===== config.mk =====
export PLATFORM = ihp-sg13g2
export DESIGN_NAME = serial_sub12_flat
export DESIGN_NICKNAME = d
export VERILOG_FILES = /design/src/rtl/serial_sub12_if.sv /design/src/rtl/serial_sub12.sv /design/src/flat_wrapper.sv
export SDC_FILE = /design/constraint.sdc
export NUM_CORES = 1
export LEC_CHECK = 0
export ABC_AREA = 1
export BUFFER_PORTS_ARGS = -buffer_cell sg13g2_buf_2
export CORE_UTILIZATION = 55
export DETAILED_ROUTE_END_ITERATION = 10
export HOLD_SLACK_MARGIN = 0.1
export PLACE_DENSITY = 0.89
export SLEW_MARGIN = 15
export SYNTH_ARGS = -nofsm -noshare
export SYNTH_HDL_FRONTEND = slang
export SYNTH_SLANG_ARGS = --single-unit

===== constraint.sdc =====
create_clock -name clk -period 1 [get_ports clk]
set_input_delay 0.2 -clock clk [delete_from_list [all_inputs] [get_ports clk]]
set_output_delay 0.2 -clock clk [all_outputs]
set_load 0.005 [all_outputs]

===== src/rtl/serial_sub12_if.sv =====
// serial_sub12_if: operand/result handshake bundle for the bit-serial subtractor.
// master drives operands and accepts results; slave is the subtractor side.
interface serial_sub12_if #(
    parameter int W = 12
);
    logic         in_valid;
    logic         in_ready;
    logic [W-1:0] a;
    logic [W-1:0] b;
    logic         out_valid;
    logic         out_ready;
    logic [W:0]   diff;
    logic         underflow;

    modport master (
        output in_valid, a, b, out_ready,
        input  in_ready, out_valid, diff, underflow
    );

    modport slave (
        input  in_valid, a, b, out_ready,
        output in_ready, out_valid, diff, underflow
    );
endinterface


===== src/rtl/serial_sub12.sv =====
// serial_sub12: bit-serial unsigned a - b, one borrow cell, LSB first, W+1-bit result.
// Define SERIAL_SUB12_SAT_EN to clamp underflowing results to zero.
module serial_sub12 #(
    parameter int W     = 12,
    parameter int CNT_W = 4
) (
    input  logic               clk,
    input  logic               rst_n,
    serial_sub12_if.slave      bus
);
    typedef enum logic [1:0] {IDLE, SHIFT, DONE} state_t;

    state_t             r_state;
    state_t             w_next;
    logic [W-1:0]       r_a;
    logic [W-1:0]       r_b;
    logic [W-1:0]       r_res;
    logic               r_bor;
    logic [CNT_W-1:0]   r_cnt;
    logic [W:0]         r_diff;
    logic               r_uf;
    logic               w_load;
    logic               w_step;
    logic               w_last;
    logic               w_d;
    logic               w_bor_n;
    logic [W-1:0]       w_res_n;
    logic [W:0]         w_diff_n;

    always_comb begin
        w_d      = r_a[0] ^ r_b[0] ^ r_bor;
        w_bor_n  = (~r_a[0] & r_b[0]) | (~(r_a[0] ^ r_b[0]) & r_bor);
        w_res_n  = {w_d, r_res[W-1:1]};
`ifdef SERIAL_SUB12_SAT_EN
        w_diff_n = w_bor_n ? '0 : {1'b0, w_res_n};
`else
        w_diff_n = {w_bor_n, w_res_n};
`endif
    end

    always_comb begin
        w_load = (r_state == IDLE) && bus.in_valid;
        w_step = (r_state == SHIFT);
        w_last = w_step && (r_cnt == CNT_W'(W - 1));
        w_next = r_state;
        case (r_state)
            IDLE:    w_next = w_load ? SHIFT : IDLE;
            SHIFT:   w_next = w_last ? DONE : SHIFT;
            DONE:    w_next = bus.out_ready ? IDLE : DONE;
            default: w_next = IDLE;
        endcase
    end

    always_ff @(posedge clk or negedge rst_n) begin
        if (!rst_n)
            r_state <= IDLE;
        else
            r_state <= w_next;
    end

    always_ff @(posedge clk or negedge rst_n) begin
        if (!rst_n) begin
            r_a    <= '0;
            r_b    <= '0;
            r_res  <= '0;
            r_bor  <= 1'b0;
            r_cnt  <= '0;
            r_diff <= '0;
            r_uf   <= 1'b0;
        end else if (w_load) begin
            r_a   <= bus.a;
            r_b   <= bus.b;
            r_res <= '0;
            r_bor <= 1'b0;
            r_cnt <= '0;
        end else if (w_step) begin
            r_a   <= r_a >> 1;
            r_b   <= r_b >> 1;
            r_res <= w_res_n;
            r_bor <= w_bor_n;
            r_cnt <= r_cnt + CNT_W'(1);
            if (w_last) begin
                r_diff <= w_diff_n;
                r_uf   <= w_bor_n;
            end
        end
    end

    // Result registers only change on the final shift, so they hold through DONE.
    assign bus.in_ready  = (r_state == IDLE);
    assign bus.out_valid = (r_state == DONE);
    assign bus.diff      = r_diff;
    assign bus.underflow = r_uf;
endmodule

===== src/flat_wrapper.sv =====
// flat-port wrapper written by rule: the top's interface ports become plain ports
module serial_sub12_flat 
#(
    parameter int W     = 12,
    parameter int CNT_W = 4
)
  (clk, rst_n, bus_in_valid, bus_a, bus_b, bus_out_ready, bus_in_ready, bus_out_valid, bus_diff, bus_underflow);
  serial_sub12_if #(.W(W)) bus_i ();
  input  logic clk;
  input  logic rst_n;
  input wire logic [$bits(bus_i.in_valid)-1:0] bus_in_valid;
  input wire logic [$bits(bus_i.a)-1:0] bus_a;
  input wire logic [$bits(bus_i.b)-1:0] bus_b;
  input wire logic [$bits(bus_i.out_ready)-1:0] bus_out_ready;
  output wire logic [$bits(bus_i.in_ready)-1:0] bus_in_ready;
  output wire logic [$bits(bus_i.out_valid)-1:0] bus_out_valid;
  output wire logic [$bits(bus_i.diff)-1:0] bus_diff;
  output wire logic [$bits(bus_i.underflow)-1:0] bus_underflow;
  assign bus_i.in_valid = bus_in_valid;
  assign bus_i.a = bus_a;
  assign bus_i.b = bus_b;
  assign bus_i.out_ready = bus_out_ready;
  assign bus_in_ready = bus_i.in_ready;
  assign bus_out_valid = bus_i.out_valid;
  assign bus_diff = bus_i.diff;
  assign bus_underflow = bus_i.underflow;
  serial_sub12 #(.W(W), .CNT_W(CNT_W)) u_core (.clk(clk), .rst_n(rst_n), .bus(bus_i));
endmodule

Word level (Yosys, flattened, before mapping)

Index checks and enable logic that the tools add are counted.
W data, S select, Z words.

Add/sub/neg operators: 1
Eq/ne operators: 3
Muxes and demuxes: 14
Bitwise gates (word level): 8
Reductions and logical operators: 5

Operators with widths:

| cell                  | count |
|---|---|
| $mux W12              | 6 |
| $mux W4               | 2 |
| $pmux W2 S3           | 1 |
| $add A4 B1 Y4 const B | 1 |
| $eq A4 B4 Y1 const B  | 1 |
| $mux W2               | 2 |
| $mux W1               | 3 |
| $not A1 Y1            | 3 |
| $reduce_and A3 Y1     | 1 |
| $and A1 B1 Y1         | 2 |
| $eq A2 B1 Y1 const B  | 1 |
| $eq A2 B2 Y1 const B  | 1 |
| $logic_and A1 B1 Y1   | 2 |
| $logic_not A2 Y1      | 1 |
| $reduce_bool A2 Y1    | 1 |
| $xor A1 B1 Y1         | 2 |
| $or A1 B1 Y1          | 1 |

Register bits after elaboration: 57
Bits of input ports: 28
Output and inout port bits: 16
Logic and storage cells: 39

Longest topological paths before layout

Gate-level depths: netlist of the first run.

Depth in word-level cells: 6
Mapped depth: 8
Depth with buffers taken out: 7

Worst setup path before layout of the first run

Ideal clock, no wire load.

Kind: register -> register
From: reg u_core.r_state[1]
To: reg u_core.r_a[11]
Library setup time: 130 ps
Arrival: 709 ps
Data required time: 870 ps
Setup slack: 161 ps
Stages on the path, launching flop included: 9
Buffers on the path: 2
Clock period less this slack: 839 ps
Cell sequence: dfrbpq_1 > inv_1 > nand2_2 > inv_2 > nor2_1 > buf_4 > buf_8 > nand2_1 > o21ai_1

Longest elaborated chain between the ends: 3
Elaborated cells on any way between the ends: 5
Classes of those cells: 1 x eq/ne; 1 x mux; 3 x reduce/logical

Ends and longest elaborated chain:

| item                                           | RTL line           | text |
|---|---|---|
| start, declared                                | serial_sub12.sv:13 | `state_t r_state;` |
| start signal, assigned                         | serial_sub12.sv:58 | `r_state <= w_next;` |
| $logic_not A2 Y1                               | serial_sub12.sv:42 | `w_load = (r_state == IDLE) && bus.in_valid;` |
| $logic_and A1 B1 Y1                            | serial_sub12.sv:42 |  |
| $mux W12 or $reduce_bool A2 Y1 (tied branches) | --                 |  |
| end signal, assigned                           | serial_sub12.sv:71 | `r_a <= bus.a;` |
| end signal, assigned                           | serial_sub12.sv:77 | `r_a <= r_a >> 1;` |
| end, declared                                  | serial_sub12.sv:15 | `logic [W-1:0] r_a;` |

Several ways; a longest one is shown, not always the timed one.
A chain may end at the register's enable or synchronous reset.

Worst setup path after layout of the first run

From: reg u_core.r_state[1]
To: reg u_core.r_diff[7] (netlist: u_core.bus.diff[7])

Longest elaborated chain between the ends: 4
Elaborated cells on any way between the ends: 6
Classes of those cells: 1 x eq/ne; 1 x bitwise; 4 x reduce/logical

Ends and longest elaborated chain:

| item                          | RTL line           | text |
|---|---|---|
| $logic_not A2 Y1              | serial_sub12.sv:42 |  |
| $logic_and A1 B1 Y1           | serial_sub12.sv:42 |  |
| $not A1 Y1 (no line)          | --                 |  |
| $reduce_and A3 Y1 (no line) * | --                 |  |
| end signal, assigned          | serial_sub12.sv:83 | `r_diff <= w_diff_n;` |
| end, declared                 | serial_sub12.sv:20 | `logic [W:0] r_diff;` |

Mark *: on every way between the ends. The rest lies on a longest branch, timed or not.

==> results.md, run 1 <==
* Clk root buf: buf_4
* Non-filler cells, final at roughly 340
* Layout area overhead at 17.0%
* CTS tree: built
* Worst hold path class: input pin to flop
* Tcrit/Tclk final at 0.935
* Clock Latency Late Sink at 0.23 ns
* DRT antenna net count at 0
* Synthesized net count at roughly 300
* Via density at 5.76
* GRT overflow at 0
* Slew Limit Headroom at 0.915
* Number of max-fanout violations in the final report at 0
* Global-route wire length before repair at ~12 mm
* Synthesized flop and latch total at 55
* Worst vdd ir at 0.0214 V
* Seq/Total Area, Yosys at 0.619
* CP Class: flop to flop
* Die Ht at 124 um
* Final WL at 7.40 mm
* Tap cells at 0
* Number of H-tree levels at 3
* RSZ-0062 raised after global routing: false
* Critical Path Sink Type: flop
* Initial DRC count at 132
* Cell Rows at 23
* Total core area at 7680 um2
* Share of cells above drive strength 1 at 0.210
* Hold_buf cts at 0
* Die ar. at 15400 um2
* IO Port Bufs at 43
* Post-Syn Area at approximately 4400 um2
* Multi-input logic area at 1400 um2
* Final Critical Period at 0.935 ns
* GPL Wtd Cong at 0.467
* Residual DRC count at 0
* Initial DRT Pass Iterations at 4
* Metal2 WL at around 4.3 mm
* FILL cells at between 300 and 400
* Post-DR wirelength/cell at 21.6 um
* Clock tree buffer depth at 2
* Pwr dens at approximately 1400 nW/um2
* Clock slew seen by the registers of the worst setup and hold paths at 0.05 ns
* Static leakage at 187 nW
* Die width at 124 um
* Routed wl Metal4 at 187 um
* Setup TNS at 0 ns
* CTS sink count at 55
* N_diodes at 0
* Worst Skew at 0.00463 ns
* DP Cell Count at 332
* Unique masters post-synth at 18
* Crit Path Max Fanout at 6
* FF/Latch Area at 2690 um2
* Worst EP arrival at 1.05 ns
* HPWL Detailed at 5.89 mm
* Cell count after synthesis at 264
* Mapped Avg Cell Area at around 16 um2
* Vias in the first global route at 2047
* DR vias at 1974
* Synth warn at 1
* CTS buffer count at 9
* Initial Utilization at 0.567
* Metal3 WL at 2.94 mm
* Largest net degree at the start of global routing at 9
* Outcome: finished, final reports clean
* Nets@finish at around 370
* Startpoint Class: flop
* Ports at 44
* Endpoints failing setup at 0
* Max-Cap Viols at 0
* Final slew viol count at 0
* Initial antenna violation count at 0
* F_max at 1070 MHz
* Final Hold Vio Count at 0
* GRT Overall Usage at 0.0708
* Crit path required time at 1.12 ns
* Tightest Pin Transition at 0.212 ns
critical path, cell delays in order, from the launching register on:
cell and delay (ns):
dfrbpq_1 0.20, inv_1 0.07, nand2_2 0.08, nor2_2 0.08, nand2_2 0.12, buf_1 0.15, nand2_1 0.06, o21ai_1 0.05
repair_timing:
action	in CTS	in global routing
setup buffers	0	1
resized for setup	0	8
setup endpoints to repair	0	36
final cells by class:
type	count	area share
clock inverters	1	0.00107
flip-flops and latches	55	0.529
multi-input cells	175	0.275
clock buffers	9	0.0257
repair buffers	81	0.145
inverters	22	0.0239
worst paths after layout:
check                      slack, ns  cells after the start             endpoint           startpoint
max                             0.07                      7   u_core.bus.diff[7]    u_core.r_state[1]
min                             0.14                      3       u_core.r_b[11]            bus_b[11]
max reg2reg                     0.07                      7   u_core.bus.diff[7]    u_core.r_state[1]
min reg2reg                     0.29                      2  u_core.bus.diff[10]  u_core.bus.diff[10]
max in group asynchronous       0.47                      3      u_core.r_res[6]                rst_n
min in group asynchronous       0.29                      2   u_core.bus.diff[4]                rst_n
flip-flops by register name, summed over array words and instances, names as in the netlist:
name and cells:
u_core.r_cnt 4, u_core.r_bor 1, u_core.r_res 11, u_core.r_a 12, u_core.r_state 2, u_core.r_b 12, u_core.bus.diff 13
where the power goes:
group | internal (mW) | total, mW | switching [mW]
clock network | 0.335 | 0.771 | 0.436
registers | 4.28 | 4.61 | 0.334
logic | 0.839 | 1.84 | 1.00
cells in the mapped netlist, drive strengths merged:
cell    instances  share of area
inv            22          0.028
a21oi           2         0.0042
o21ai          24          0.050
nor2            8          0.014
nand2b          1         0.0021
dfrbpq         55           0.62
nand3          23          0.048
nand2         111           0.19
nor2b           1         0.0021
nor3            2         0.0058
a22oi           3         0.0075
buf            12          0.033
cell usage in the layout (no fill, tap or decap), drive strengths merged:
cell type / n
a22oi: 3
o21ai: 24
a21oi: 2
inv: 23
nor3: 2
dfrbpq: 55
nand2: 111
nor2b: 1
nand2b: 1
buf: 90
nor2: 8
nand3: 23
kinds of logic (layout without fill, tap and decap cells):
family / count (synthesis) / in the layout / synth area share
AO/OA/AOI/OAI: 29 / 29 / 0.0617
buffers and inverters: 34 / 113 / 0.0604
flip-flops: 55 / 55 / 0.619
AND/OR/NAND/NOR: 146 / 146 / 0.259
per-stage QoR:
step	instance area (um2)	worst slack (ns)	hold WS [ns]	power [mW]	util
2_1_floorplan	4350	0.161	0.267	5.69	-
3_3_place_gp	4930	0.0824	0.277	6.33	0.642
3_5_place_dp	4930	0.0268	0.280	6.45	0.642
4_1_cts	5060	0.0170	0.132	7.21	0.659
5_1_grt	5090	0.000986	0.121	7.64	0.663
6_report	5090	0.0654	0.138	7.22	0.663
layer usage:
metal   track usage  share of wire  up-vias
Metal1            -              -     1047
Metal2        0.200           0.58      880
Metal3       0.0963           0.40       47
Metal4      0.00153          0.025        0
Metal5            0              0        -
Power figures use the tool's default switching activity.
==> run 2: changes to the inputs <==
--- a/config.mk
+++ b/config.mk
@@ -10,7 +10,7 @@
 export CORE_UTILIZATION = 55
 export DETAILED_ROUTE_END_ITERATION = 10
 export HOLD_SLACK_MARGIN = 0.1
-export PLACE_DENSITY = 0.89
+export PLACE_DENSITY = 0.86
 export SLEW_MARGIN = 15
 export SYNTH_ARGS = -nofsm -noshare
 export SYNTH_HDL_FRONTEND = slang
==> results.md, run 2 (same netlist as run 1, synthesis figures left out) <==
* Outcome: finished, final reports clean
* Tcrit/Tclk final at 0.915 (-0.0199)
* Hold Path End: u_core.r_a[11]
* Static leakage at 188 nW (+0.27%)
* Tightest Pin Transition at 0.217 ns (+0.00459 ns)
* Initial DRC count at 107 (-19%)
* N_diodes at 0 (unchanged)
* Comb pwr share at 0.258 (+0.003)
* Crit path required time at 1.11 ns (about the same)
* Largest net degree at the start of global routing at 9 (unchanged)
* CTS buffer count at 9 (unchanged)
* Initial Utilization at 0.567 (unchanged)
* Hold Path Cell Cnt at 3 (unchanged)
* GRT Overall Usage at 0.0706 (-0.000263)
* Stages on the worst setup path at 5 (-2)
* Reg2reg end: u_core.bus.diff[1]
* Final WS setup at 0.0853 ns (+0.0199 ns)
* Pwr dens at 1420 nW/um2 (about the same)
* Most common cell after layout, fill and taps aside: nand2_1
* CTS tree: built
* Crit path max-delay family: simple AND/OR/NAND/NOR gates
* Residual DRC count at 0 (unchanged)
* Crit-path slowest cell: dfrbpq_1
* Slowest stage delay, CP at 0.23 ns (+0.03 ns)
* Non-filler cells, final at 341 (-0.58%)
* Clock tree buffer depth at 2 (unchanged)
* Die width at 124 um (unchanged)
* Cell Rows at 23 (unchanged)
* Worst Path Buf+Inv at 1 (-1)
* DRT antenna net count at 0 (unchanged)
* DP Cell Count at 327 (-1.5%)
* Die Ht at 124 um (unchanged)
* IO Port Bufs at 43 (unchanged)
* Most frequent cells in the layout: 109 x nand2_1, 56 x buf_2, 54 x dfrbpq_1, 24 x o21ai_1, 23 x nand3_1
* Tap cells at 0 (unchanged)
* Clock Latency Late Sink at 0.24 ns (about the same)
* Share of cells above drive strength 1 at 0.235 (+0.0247)
* Flop2flop setup slack at 0.09 ns (+0.02 ns)
* Slew Limit Headroom at 0.913 (-0.00183)
* Nets@finish at 370 (-0.54%)
* CTS sink count at 55 (unchanged)
* R2R Path Start: u_core.r_state[0]
* Psw at 1.79 mW (+0.86%)
* R2R depth at 5 (-2)
* Number of H-tree levels at 3 (unchanged)
* Worst Skew at 0.00600 ns (+0.00137 ns)
* Place WS at -0.00977 ns (-0.0366 ns)
* Hold_sp: bus_a[11]
* F_max at 1090 MHz (+2.2%)
* Largest register FFs at 13 (unchanged)
* Metal3 WL at 2.89 mm (-1.7%)
* Global-route wire length before repair at 12.0 mm (-2.8%)
* Clock slew seen by the registers of the worst setup and hold paths at 0.05 ns (about the same)
* Clk root buf: buf_4
* Via density at 5.58 (-3.1%)
* Die ar. at 15400 um2 (unchanged)
* GPL Wtd Cong at 0.475 (+1.5%)
* Ports at 44 (unchanged)
* Area after DPL at 4920 um2 (-0.15%)
* Post-DR wirelength/cell at 22.2 um (+2.9%)
* Sequential Power Share at 0.634 (-0.004)
* Clk pwr share at 0.108 (about the same)
* GRT overflow at 0 (unchanged)
* Hold_buf cts at 0 (unchanged)
* CP Class: flop to flop
* Final Hold Vio Count at 0 (unchanged)
* Startpoint Class: flop
* Final slew viol count at 0 (unchanged)
* Total core area at 7680 um2 (unchanged)
* HPWL Detailed at 5.93 mm (+0.64%)
* Final WL at 7.56 mm (+2.3%)
* Cell Chain, Critical Path: nand2_2 -> nor2_2 -> nand2_2 -> buf_1 -> o21ai_1
* Endpoints failing setup at 0 (unchanged)
* Worst vdd ir at 0.0107 V (-50%)
* Worst hold path class: input pin to flop
* DR vias at 1902 (-3.6%)
* Crit Path Max Fanout at 8 (+2)
* Number of max-fanout violations in the final report at 0 (unchanged)
* Worst EP arrival at 1.02 ns (-0.03 ns)
* Routed wl Metal4 at 410 um (+120%)
* Int Power at 5.48 mW (+0.48%)
* Switching Share at 0.246 (+0.000696)
* Final Critical Period at 0.915 ns (-0.0199 ns)
* Metal2 WL at 4.27 mm (-0.12%)
* Layout area overhead at 17.7%
* Layout Utilization at 0.667 (+0.00378)
* Setup TNS at 0 ns (unchanged)
* Initial antenna violation count at 0 (unchanged)
* Vias in the first global route at 1865 (-8.9%)
* Fin area at 5120 um2 (+0.57%)
* Max-Cap Viols at 0 (unchanged)
* Most frequent CP cell: nand2_2
* Critical Path Sink Type: flop
* Initial DRT Pass Iterations at 4 (unchanged)
-- run 2: worst max-delay path by stage --
stage | start | endpoint
finish | u_core.r_state[0] | u_core.bus.diff[1]
global route | u_core.r_state[1] | u_core.bus.diff[12]
CTS | u_core.r_state[1] | u_core.r_b[0]
detailed placement | bus_in_valid | u_core.r_b[3]
global placement | bus_in_valid | u_core.r_b[2]
floorplan | u_core.r_state[1] | u_core.r_a[11]
-- run 2: layer usage --
| metal | track usage | share of wire |
|---|---|---|
| Metal2 | 0.197 | 0.56 |
| Metal4 | 0.00153 | 0.054 |
| Metal3 | 0.0970 | 0.38 |
| Metal5 | 0 | 0 |
-- run 2: repair_timing --
action                     4_1_cts  5_1_grt
gates resized for setup          2       11
cloned                           0        0
setup buffers                    0        4
setup endpoints to repair        3       41
-- run 2: area by class of cell --
class | count | area [um2]
fillers | 381 | 2560
repair buffers | 79 | 769
clock buffers | 9 | 131
flip-flops and latches | 55 | 2700
multi-input cells | 175 | 1400
clock inverters | 1 | 5.44
inverters | 22 | 122
-- run 2: power groups by stage --
| stage | clock [mW] | sequential [mW] | combinational [mW] |
|---|---|---|---|
| 2_1_floorplan | 0 | 4.56 | 1.13 |
| 3_3_place_gp | 0 | 4.62 | 1.70 |
| 3_5_place_dp | 0 | 4.65 | 1.81 |
| 4_1_cts | 0.799 | 4.61 | 1.83 |
| 5_1_grt | 0.884 | 4.67 | 2.12 |
| 6_report | 0.786 | 4.61 | 1.87 |
-- run 2: metrics by stage --
stage	power, mW	hold WS, ns
4_1_cts	7.23	0.125
3_5_place_dp	6.45	0.280
2_1_floorplan	5.69	0.267
5_1_grt	7.67	0.123
3_3_place_gp	6.32	0.276
6_report	7.26	0.128
-- run 2: worst reg2reg max path, stage by stage, from the launching register on --
cell and delay (ns):
dfrbpq_1 0.23, nand2_2 0.10, nor2_2 0.07, nand2_2 0.13, buf_1 0.15, o21ai_1 0.10
==> run 3: changes to the inputs <==
--- a/config.mk
+++ b/config.mk
@@ -10,7 +10,7 @@
 export CORE_UTILIZATION = 55
 export DETAILED_ROUTE_END_ITERATION = 10
 export HOLD_SLACK_MARGIN = 0.1
-export PLACE_DENSITY = 0.86
+export PLACE_DENSITY = 0.81
 export SLEW_MARGIN = 15
 export SYNTH_ARGS = -nofsm -noshare
 export SYNTH_HDL_FRONTEND = slang
==> results.md, run 3 (same netlist as run 1, synthesis figures left out) <==
* R2R depth at 7 (+2)
* Ports at 44 (unchanged)
* GRT overflow at 0 (unchanged)
* Initial DRC count at 85 (-21%)
* Initial DRT Pass Iterations at 4 (unchanged)
* Crit path required time at 1.12 ns (about the same)
* Non-filler cells, final at 340 (-0.29%)
* GRT Overall Usage at 0.0676 (-0.00296)
* Die ar. at 15400 um2 (unchanged)
* Initial antenna violation count at 0 (unchanged)
* Tightest Pin Transition at 0.195 ns (-0.0220 ns)
* Critical Path Sink Type: flop
* Pwr dens at 1420 nW/um2 (about the same)
* Number of H-tree levels at 3 (unchanged)
* DP Cell Count at 327 (unchanged)
* RSZ-0062 raised after global routing: true
* Largest net degree at the start of global routing at 9 (unchanged)
* Most common cell after layout, fill and taps aside: nand2_1
* Die Ht at 124 um (unchanged)
* F_max at 1070 MHz (-2.1%)
* Clock slew seen by the registers of the worst setup and hold paths at 0.05 ns (about the same)
* Share of cells above drive strength 1 at 0.218 (-0.0170)
* Hold_sp: bus_b[11]
* Outcome: finished, final reports clean
* Worst EP arrival at 1.05 ns (+0.03 ns)
* Tap cells at 0 (unchanged)
* Worst hold slack at 0.136 ns (+0.00861 ns)
* Final Critical Period at 0.934 ns (+0.0193 ns)
* Vias in the first global route at 1933 (+3.6%)
* Worst Setup EP: u_core.r_b[0]
* Cell Rows at 23 (unchanged)
* Static leakage at 189 nW (+0.44%)
* Residual DRC count at 0 (unchanged)
* Startpoint Class: flop
* Nets@finish at 369 (-0.27%)
* CP Class: flop to flop
* CTS sink count at 55 (unchanged)
* Worst vdd ir at 0.0148 V (+39%)
* Setup TNS at 0 ns (unchanged)
* HPWL Detailed at 5.65 mm (-4.6%)
* Clk root buf: buf_4
* Layout area overhead at 17.0%
* Most frequent cells in the layout: 109 x nand2_1, 55 x dfrbpq_1, 53 x buf_2, 24 x o21ai_1, 23 x nand3_1
* Worst Skew at 0.00332 ns (-0.00268 ns)
* Tcrit/Tclk final at 0.934 (+0.0193)
* Final WL at 7.36 mm (-2.7%)
* N_diodes at 0 (unchanged)
* CTS buffer count at 9 (unchanged)
* Worst hold path class: input pin to flop
* GPL Wtd Cong at 0.474 (-0.21%)
* Clock Latency Late Sink at 0.23 ns (about the same)
* FILL cells at 388 (+1.8%)
* Final Hold Vio Count at 0 (unchanged)
* Global-route wire length before repair at 11.7 mm (-2.3%)
* Die width at 124 um (unchanged)
* Crit Path Max Fanout at 8 (unchanged)
* Flop2flop setup slack at 0.07 ns (-0.02 ns)
* Largest register FFs at 13 (unchanged)
* Slew Limit Headroom at 0.922 (+0.00876)
* Final slew viol count at 0 (unchanged)
* Clock tree buffer depth at 2 (unchanged)
* Post-DR wirelength/cell at 21.6 um (-2.5%)
* Endpoints failing setup at 0 (unchanged)
* Via density at 5.55 (-0.50%)
* FF/Latch Area at 2690 um2 (about the same)
* Layout Utilization at 0.663 (-0.00378)
* Initial Utilization at 0.567 (unchanged)
* Max-Cap Viols at 0 (unchanged)
* IO Port Bufs at 43 (unchanged)
* CTS tree: built
* Number of max-fanout violations in the final report at 0 (unchanged)
* Crit path launch: u_core.r_state[1]
* Fin area at 5090 um2 (-0.57%)
* Multi-input logic area at 1400 um2 (unchanged)
* DRT antenna net count at 0 (unchanged)
* Total core area at 7680 um2 (unchanged)
* Reg2reg end: u_core.r_b[0]
* R2R Path Start: u_core.r_state[1]
* Area after DPL at 4910 um2 (-0.15%)
* DR vias at 1887 (-0.79%)
==> run 3: cell count changes in the layout (fill, tap and decap cells not counted) <==
cell,delta
dfrbpq_1,+1
buf_4,-2
buf_1,+4
buf_2,-3
dfrbpq_2,-1
==> run 3: power by group <==
part	internal [mW]	switching, mW
Sequential	4.28	0.338
Combinational	0.848	0.975
Clock	0.335	0.445
==> run 3: critical path, cell delays in order, from the launching register on <==
cell	delay (ns)
dfrbpq_1	0.20
inv_1	0.06
nand2_2	0.08
inv_2	0.04
buf_2	0.13
buf_2	0.16
a22oi_1	0.10
nand2_1	0.05
==> run 3: worst min path at each step <==
stage	endpoint	slack, ns	depth (start not counted)
after detailed placement	u_core.r_res[2]	0.28	2
after CTS	u_core.r_b[11]	0.13	3
after floorplan	u_core.r_res[1]	0.27	2
after global placement	u_core.r_res[1]	0.28	2
final	u_core.r_b[11]	0.14	3
after global routing	u_core.r_a[11]	0.11	3
==> run 3: layout make-up <==
cell class,instances,share of cell area
Sequential cell,55,0.529
Multi-Input combinational cell,175,0.275
Timing Repair Buffer,78,0.146
Clock buffer,9,0.0257
Inverter,22,0.0239
Clock inverter,1,0.00107
==> run 3: what timing repair did <==
| item | CTS | global route |
|---|---|---|
| hold buffers | 0 | 0 |
| setup buffers | 0 | 3 |
| setup endpoints to repair | 0 | 21 |
| gates resized for setup | 0 | 6 |
==> run 3: per-layer routing <==
layer,wire length [um],global-route usage
Metal3,3010,0.0984
Metal4,190,0
Metal2,4150,0.183
Metal5,9,0
==> run 3: metrics by stage <==
| step | setup WS [ns] | total power [mW] |
|---|---|---|
| 4_1_cts | 0.0187 | 7.18 |
| 3_5_place_dp | 0.0507 | 6.41 |
| 2_1_floorplan | 0.161 | 5.69 |
| 5_1_grt | -0.0113 | 7.63 |
| 6_report | 0.0661 | 7.22 |
| 3_3_place_gp | 0.0772 | 6.31 |
